--- src/rtl/nibble_add4.sv ---
// 4-bit ripple-carry slice; the checker walks one of these across the operands.
module nibble_add4 (
  input  logic [3:0] i_a,
  input  logic [3:0] i_b,
  input  logic       i_ci,
  output logic [3:0] o_s,
  output logic       o_co
);
  always_comb begin
    logic w_c;
    w_c = i_ci;
    o_s = '0;
    for (int i = 0; i < 4; i++) begin
      o_s[i] = i_a[i] ^ i_b[i] ^ w_c;
      w_c    = (i_a[i] & i_b[i]) | (w_c & (i_a[i] ^ i_b[i]));
    end
    o_co = w_c;
  end
endmodule

--- config.mk ---
export PLATFORM = ihp-sg13g2
export DESIGN_NAME = nibble_add4
export DESIGN_NICKNAME = d
export VERILOG_FILES = /design/src/rtl/nibble_add4.sv
export SDC_FILE = /design/constraint.sdc
export NUM_CORES = 1
export LEC_CHECK = 0
export BUFFER_PORTS_ARGS = -buffer_cell sg13g2_buf_2
export CAP_MARGIN = 15
export CORE_AREA = 25 25 88 91
export DETAILED_ROUTE_END_ITERATION = 10
export DIE_AREA = 0 0 113 116
export MAX_ROUTING_LAYER = Metal4
export PLACE_DENSITY = 0.3
export SLEW_MARGIN = 20
export SYNTH_ARGS = -nofsm -noshare
export SYNTH_HDL_FRONTEND = slang
export SYNTH_SLANG_ARGS = --single-unit
export TNS_END_PERCENT = 30
--- constraint.sdc ---
create_clock -name vclk -period 1.3
set_input_delay 0.065 -clock vclk [all_inputs]
set_output_delay 0.065 -clock vclk [all_outputs]
set_load 0.005 [all_outputs]
==> results of run 1 <==
critical path: cells and delay by family:
kind	cells	cell delay, ns
buf+inv	2	0.16
xor+xnor	1	0.10
compound gates	3	0.38
simple gates	1	0.09
how the worst min path moves through the flow:
stage | cells after the start | slack (ns) | endpoint | startpoint
after global placement | 3 | 0.34 | o_s[0] | i_a[0]
final | 3 | 0.34 | o_s[0] | i_a[0]
after detailed placement | 3 | 0.35 | o_s[0] | i_a[0]
after floorplan | 1 | 0.19 | o_s[0] | i_a[0]
after global routing | 3 | 0.36 | o_s[0] | i_a[0]
after CTS | 3 | 0.35 | o_s[0] | i_a[0]
stage by stage:
step           hold WS [ns]  utilization (%)
2_1_floorplan         0.188                -
3_3_place_gp          0.344             9.14
3_5_place_dp          0.347             9.14
6_report              0.338             9.14
4_1_cts               0.347             9.14
5_1_grt               0.361             9.14
power groups by stage:
stage | logic, mW | registers, mW | clock network (mW)
3_5_place_dp | 0.0675 | 0 | 0
5_1_grt | 0.0737 | 0 | 0
3_3_place_gp | 0.0673 | 0 | 0
4_1_cts | 0.0677 | 0 | 0
2_1_floorplan | 0.0293 | 0 | 0
area by class of cell:
| type | count | area share [%] |
|---|---|---|
| Multi-Input combinational cell | 22 | 65.3 |
| Timing Repair Buffer | 14 | 34.7 |
layer usage:
layer / track usage (%) / vias to the layer above / wire (um)
Metal3: 1.62 / 0 / 442
Metal4: 0 / 0 / 0
Metal5: - / - / 0
Metal2: 1.69 / 73 / 380
Metal1: - / 102 / -
synthesized netlist by cell type:
| library cell | number |
|---|---|
| xnor2_1 | 8 |
| nand2_1 | 5 |
| o21ai_1 | 4 |
| a21oi_1 | 1 |
| a21oi_2 | 1 |
| a22oi_1 | 1 |
| nor2_1 | 1 |
| or2_1 | 1 |
logic make-up after synthesis:
group           synth area share, %
xor+xnor                       48.5
simple gates                   22.0
compound gates                 29.5
layout by cell type, fill, tap and decap left out:
cell | netlist | final
o21ai_1 | 4 | 4
buf_2 | 0 | 14
a22oi_1 | 1 | 1
or2_1 | 1 | 1
nor2_1 | 1 | 1
nand2_1 | 5 | 5
a21oi_1 | 1 | 1
a21oi_2 | 1 | 1
xnor2_1 | 8 | 8
==> impl_metrics.py, run 1 <==
metrics = {
    "placed_design": {
        "place_area_sq_um": 367,
        "dp_cells": 36,
        "place_congestion": 0.603,
        "port_buffers": 14,
        "pre_cts_slack_ns": 0.423,
    },
    "status": {
        "status": "finished clean",
    },
    "clocking": {
        "holdBufCountCts": 0,
        "postCtsSetupBuffers": 0,
        "ctsResizeCount": 0,
    },
    "critical_path": {
        "critPathKind": "input port to output port",
        "critPathMaxStageDelay_ns": 0.14,
        "crit_chain": "buf_2, o21ai_1, a21oi_2, o21ai_1, nand2_1, xnor2_1, buf_2",
        "slowest_stage": "o21ai_1",
        "critical_path_required_ns": 1.24,
        "cp_max_fo": 5,
        "crit_arrival_ns": 0.80,
        "endpoint_kind": "output port",
        "crit_path_start_kind": "input port",
        "startpoint": "i_b[0]",
        "crit_end": "o_s[3]",
    },
    "route": {
        "wl_per_cell_um": 22.8,
        "initialDrtViolationCount": 1,
        "routed_via_density": 4.86,
        "antenna_left": 0,
        "drcViolationCount": 0,
        "routed_wl_um": 822,
        "vias": 175,
        "drt_first_pass_iters": 2,
    },
    "floorplan": {
        "core_area_sq_um": 4010,
        "tapCellCount": 0,
        "die_h_um": 116,
        "io_pins": 14,
        "fp.dieW_um": 113,
        "row_count": 17,
        "die_area_sq_um": 13100,
        "initial_utilization_pct": 5.97,
    },
    "logic_synthesis": {
        "synth_nets": 31,
        "syn_avg_cell_area_sq_um": 10.9,
        "synth_top_cell_by_area": "xnor2_1",
        "synth.top_cell.area_share_pct": 48.5,
        "yosysSeqAreaShare_pct": 0,
        "syn_area_sq_um": 240,
        "yosysUniqueCellTypes": 8,
        "synth.top_cells.by_area": "xnor2_1, nand2_1, o21ai_1",
        "syn_inst": 22,
        "synth_warnings": 0,
    },
    "sta": {
        "rsz0062_at_grt": "false",
        "hold_viol": 0,
        "min_period_over_period_pct": 66.5,
        "drv_fanout": 0,
        "setup_viol": 0,
        "maxSlewHeadroom_pct": 94.5,
        "maxSlewViolCount": 0,
        "worstMarginPinSlew_ns": 0.138,
        "period_needed_ns": 0.865,
        "fmax_ghz": 1.16,
        "worst_slack_ns": 0.435,
        "timing.setup.tns_ns": 0,
    },
    "finish": {
        "diodes": 0,
        "ff_latch_area_sq_um": 0,
        "syn2layout_area_growth_pct": 53.0,
        "nets": 47,
        "flops_and_latches": 0,
        "final_area_sq_um": 367,
        "final_cells": 36,
        "clock_buffers": 0,
        "drive_gt1_share_pct": 41.7,
        "nFillCells": 320,
        "multi_input_comb_area_sq_um": 240,
    },
    "pwr": {
        "comb_power_share_pct": 99.7,
        "p_comb_mw": 0.0650,
        "seqPwrFrac_pct": 0,
        "leakagePower_nw": 226,
        "sequentialPower_mw": 0,
        "switching_share_pct": 45.6,
        "finalPower_mw": 0.0652,
        "power_leader": "combinational cells",
        "switchingPower_mw": 0.0298,
        "power.internal_mw": 0.0352,
        "irDropWorstVdd_mv": 0.216,
        "p_per_area_nw_per_um2": 178,
    },
    "grt": {
        "grt-ovfl-total": 0,
        "grt_max_degree": 6,
        "grt_usage_pct": 1.14,
        "grt_pass1_vias": 197,
        "grt_pass1_wl_um": 1230,
        "antenna_found_initial": 0,
    },
    "hold_path": {
        "hp-class": "input port to output port",
    },
    "job": {
        "max_cap_viol_count": 0,
    },
}
Note: power is estimated with default switching activity, not from simulation.
==> run 2, diff against run 1 <==
==> constraint.sdc (replaced) <==
create_clock -name vclk -period 0.8
set_input_delay 0.04 -clock vclk [all_inputs]
set_output_delay 0.04 -clock vclk [all_outputs]
set_load 0.005 [all_outputs]
==> run 2 against run 1 <==
  * Sequential share of layout area stayed put
  * Die area unchanged
  * Global-route usage is essentially flat
  * Via count increased by 14%
  * Largest cell class unchanged
  * Largest power group unchanged
==> impl_metrics.py, run 2 (same netlist as run 1, synthesis figures left out) <==
metrics = {
    "placed_design": {
        "place_congestion": 0.603,
        "port_buffers": 14,
        "dp_hpwl_um": 814,
        "place_area_sq_um": 388,
    },
    "critical_path": {
        "critical_path_required_ns": 0.76,
        "crit_arrival_ns": 0.70,
        "endpoint_kind": "output port",
        "crit_top_cell": "o21ai_1",
        "crit_buf_inv": 2,
        "crit_path_start_kind": "input port",
        "critPathMaxStageDelay_ns": 0.13,
        "critPathKind": "input port to output port",
        "slowest_stage": "o21ai_1",
        "crit_chain": "buf_16, o21ai_1, a21oi_2, o21ai_1, nand2_1, xnor2_1, buf_2",
        "cp_max_fo": 3,
        "crit_family": "compound AO/OA/AOI/OAI gates",
    },
    "grt": {
        "grt_usage_pct": 1.19,
        "grt_pass1_wl_um": 1300,
        "grt_max_degree": 6,
        "antenna_found_initial": 0,
        "grt_pass1_vias": 212,
        "grt-ovfl-total": 0,
    },
    "sta": {
        "worstMarginPinSlew_ns": 0.132,
        "maxSlewViolCount": 0,
        "setup_viol": 0,
        "rsz0062_at_grt": "true",
        "maxSlewHeadroom_pct": 94.8,
        "hold_viol": 0,
        "period_needed_ns": 0.737,
        "drv_fanout": 0,
        "min_period_over_period_pct": 92.1,
        "fmax_ghz": 1.36,
    },
    "pwr": {
        "leakagePower_nw": 223,
        "irDropWorstVdd_mv": 0.365,
        "p_per_area_nw_per_um2": 275,
        "p_comb_mw": 0.123,
        "power.internal_mw": 0.0730,
        "switchingPower_mw": 0.0499,
        "sequentialPower_mw": 0,
        "seqPwrFrac_pct": 0,
        "switching_share_pct": 40.5,
        "power_leader": "combinational cells",
        "comb_power_share_pct": 99.8,
    },
    "route": {
        "drcViolationCount": 0,
        "vias": 200,
        "routed_wl_um": 895,
        "wl_per_cell_um": 22.4,
        "antenna_left": 0,
        "routed_via_density": 5.00,
        "initialDrtViolationCount": 7,
        "drt_first_pass_iters": 2,
    },
    "floorplan": {
        "die_area_sq_um": 13100,
        "initial_utilization_pct": 5.97,
        "io_pins": 14,
        "row_count": 17,
        "die_h_um": 116,
        "fp.dieW_um": 113,
        "core_area_sq_um": 4010,
        "tapCellCount": 0,
    },
    "finish": {
        "final_util_pct": 11.2,
        "final_area_sq_um": 448,
        "diodes": 0,
        "nets": 51,
        "ff_latch_area_sq_um": 0,
        "clock_buffers": 0,
        "layout_commonest_cell": "buf_2",
        "layout_common_cells": "buf_2, xnor2_1, nand2_1",
        "flops_and_latches": 0,
        "drive_gt1_share_pct": 40.0,
        "syn2layout_area_growth_pct": 87.1,
    },
    "hold_path": {
        "hp-class": "input port to output port",
    },
    "status": {
        "status": "finished clean",
    },
    "job": {
        "max_cap_viol_count": 0,
    },
}
## run 2: changes by cell type in the layout (fill, tap and decap cells not counted)
cell,delta
buf_16,+1
buf_2,-1
buf_1,+3
buf_8,+1
## run 2: worst paths after layout
check	startpoint	end	cells after the start
hold / removal	i_a[0]	o_s[0]	3
setup / recovery	i_ci	o_s[3]	7
## run 2: layer usage
layer	track usage (%)	wire, um
Metal5	-	0
Metal4	0	0
Metal3	1.62	443
Metal2	1.83	452
## run 2: final cells by class
type	count	area (sq um)
Timing Repair Buffer	18	209
Multi-Input combinational cell	22	240
Fill cell	315	3560
## run 2: per-stage QoR
stage	power (mW)	hold slack [ns]	cells	setup slack (ns)	setup TNS (ns)
after floorplan	0.0476	0.138	22	0.222	0
after global placement	0.113	0.299	39	0.0395	0
after detailed placement	0.113	0.303	39	0.0333	0
after CTS	0.114	0.303	39	0.0295	0
after global routing	0.138	0.322	40	-0.0167	-0.0218
final	0.123	0.295	40	0.0629	0
## run 2: what timing repair did
| item | CTS | global route |
|---|---|---|
| resized for setup | 0 | 4 |
| endpoints found under the setup margin | 0 | 2 |
| setup buffers | 0 | 1 |
| hold buffers | 0 | 0 |
## run 2: worst min-delay path, stage by stage
cell and delay (ns):
buf_2 0.07, xnor2_1 0.07, buf_2 0.08
## run 2: power by group through the flow
stage	Clock [mW]	Sequential, mW	Combinational [mW]
after floorplan	0	0	0.0476
after global placement	0	0	0.113
after detailed placement	0	0	0.113
after CTS	0	0	0.114
after global routing	0	0	0.138
==> run 3, diff against run 2 <==
--- a/config.mk
+++ b/config.mk
@@ -12,6 +12,7 @@
 export DIE_AREA = 0 0 113 116
 export MAX_ROUTING_LAYER = Metal4
 export PLACE_DENSITY = 0.3
+export SKIP_LAST_GASP = 1
 export SLEW_MARGIN = 20
 export SYNTH_ARGS = -nofsm -noshare
 export SYNTH_HDL_FRONTEND = slang
==> constraint.sdc (replaced) <==
create_clock -name vclk -period 0.88
set_input_delay 0.044 -clock vclk [all_inputs]
set_output_delay 0.044 -clock vclk [all_outputs]
set_load 0.005 [all_outputs]
==> run 3 against run 2 <==
  * Hold slack improved by 0.0067 ns
  * Die area is the same
  * Design area fell by 17%
  * Global-route usage is 0.076 points higher
  * Critical path depth is the same
  * Critical path type unchanged
  * Critical endpoint unchanged
==> impl_metrics.py, run 3 (same netlist as run 1, synthesis figures left out) <==
metrics = {
    "clocking": {
        "postCtsSetupBuffers": 0,
        "ctsResizeCount": 0,
        "holdBufCountCts": 0,
    },
    "critical_path": {
        "crit_path_start_kind": "input port",
        "slowest_stage": "o21ai_1",
        "crit_buf_inv": 2,
        "crit_arrival_ns": 0.73,
        "critPathKind": "input port to output port",
        "crit_chain": "buf_2, o21ai_1, a21oi_2, o21ai_1, nand2_1, xnor2_1, buf_2",
        "cp_max_fo": 4,
        "critical_path_required_ns": 0.84,
        "endpoint_kind": "output port",
        "crit_family": "compound AO/OA/AOI/OAI gates",
        "worst-path-stages": 7,
        "critPathMaxStageDelay_ns": 0.15,
    },
    "grt": {
        "grt_max_degree": 6,
        "grt_pass1_wl_um": 1390,
        "antenna_found_initial": 0,
        "grt-ovfl-total": 0,
        "grt_pass1_vias": 241,
        "grt_usage_pct": 1.26,
    },
    "floorplan": {
        "tapCellCount": 0,
        "die_area_sq_um": 13100,
        "fp.dieW_um": 113,
        "io_pins": 14,
        "row_count": 17,
        "core_area_sq_um": 4010,
        "initial_utilization_pct": 5.97,
        "die_h_um": 116,
    },
    "pwr": {
        "sequentialPower_mw": 0,
        "comb_power_share_pct": 99.8,
        "seqPwrFrac_pct": 0,
        "switchingPower_mw": 0.0452,
        "p_comb_mw": 0.0985,
        "leakagePower_nw": 227,
        "switching_share_pct": 45.8,
        "power.internal_mw": 0.0533,
        "p_per_area_nw_per_um2": 264,
        "irDropWorstVdd_mv": 0.711,
        "power_leader": "combinational cells",
    },
    "sta": {
        "fmax_ghz": 1.28,
        "min_period_over_period_pct": 88.5,
        "timing.setup.tns_ns": 0,
        "period_needed_ns": 0.779,
        "maxSlewViolCount": 0,
        "worstMarginPinSlew_ns": 0.144,
        "setup_viol": 0,
        "maxSlewHeadroom_pct": 94.3,
        "drv_fanout": 0,
        "hold_viol": 0,
        "whs_ns": 0.301,
        "rsz0062_at_grt": "false",
    },
    "finish": {
        "final_cells": 37,
        "drive_gt1_share_pct": 40.5,
        "flops_and_latches": 0,
        "multi_input_comb_area_sq_um": 240,
        "final_util_pct": 9.32,
        "syn2layout_area_growth_pct": 56.1,
        "diodes": 0,
        "clock_buffers": 0,
        "layout_common_cells": "buf_2, xnor2_1, nand2_1",
        "nFillCells": 318,
        "ff_latch_area_sq_um": 0,
        "final_area_sq_um": 374,
        "layout_commonest_cell": "buf_2",
        "nets": 48,
    },
    "route": {
        "routed_wl_um": 861,
        "drcViolationCount": 0,
        "drt_first_pass_iters": 3,
        "routed_via_density": 5.08,
        "antenna_left": 0,
        "initialDrtViolationCount": 6,
        "vias": 188,
        "wl_per_cell_um": 23.3,
    },
    "hold_path": {
        "hp-class": "input port to output port",
        "min_path_cells": 3,
    },
    "job": {
        "max_cap_viol_count": 0,
    },
    "status": {
        "status": "finished clean",
    },
    "placed_design": {
        "place_congestion": 0.599,
        "dp_cells": 37,
        "dp_hpwl_um": 805,
        "place_area_sq_um": 374,
        "port_buffers": 14,
    },
}
run 3: per-stage QoR:
step           setup slack (ns)  power, mW
3_3_place_gp              0.110      0.101
5_1_grt                0.000980      0.113
6_report                  0.101     0.0987
4_1_cts                  0.0897      0.102
2_1_floorplan             0.294     0.0433
3_5_place_dp             0.0953      0.101
run 3: final timing paths:
| kind | start | to |
|---|---|---|
| worst min-delay path | i_a[0] | o_s[0] |
| worst max-delay path | i_ci | o_s[3] |
run 3: layout make-up:
type / instances / share of cell area, %
multi-input cells: 22 / 64.1
repair buffers: 15 / 35.9
run 3: power by group through the flow:
stage	Clock (mW)	Combinational (mW)	Sequential [mW]
3_5_place_dp	0	0.101	0
3_3_place_gp	0	0.101	0
4_1_cts	0	0.102	0
2_1_floorplan	0	0.0433	0
5_1_grt	0	0.113	0
run 3: routing by layer:
layer	track usage, %	vias up	wire (um)
Metal1	-	104	-
Metal2	1.83	84	387
Metal3	1.82	0	473
Metal4	0	0	0
Metal5	-	-	0
run 3: tightest hold or removal path, stage by stage:
cell and delay, ns:
buf_2 0.06, xnor2_1 0.07, buf_2 0.08
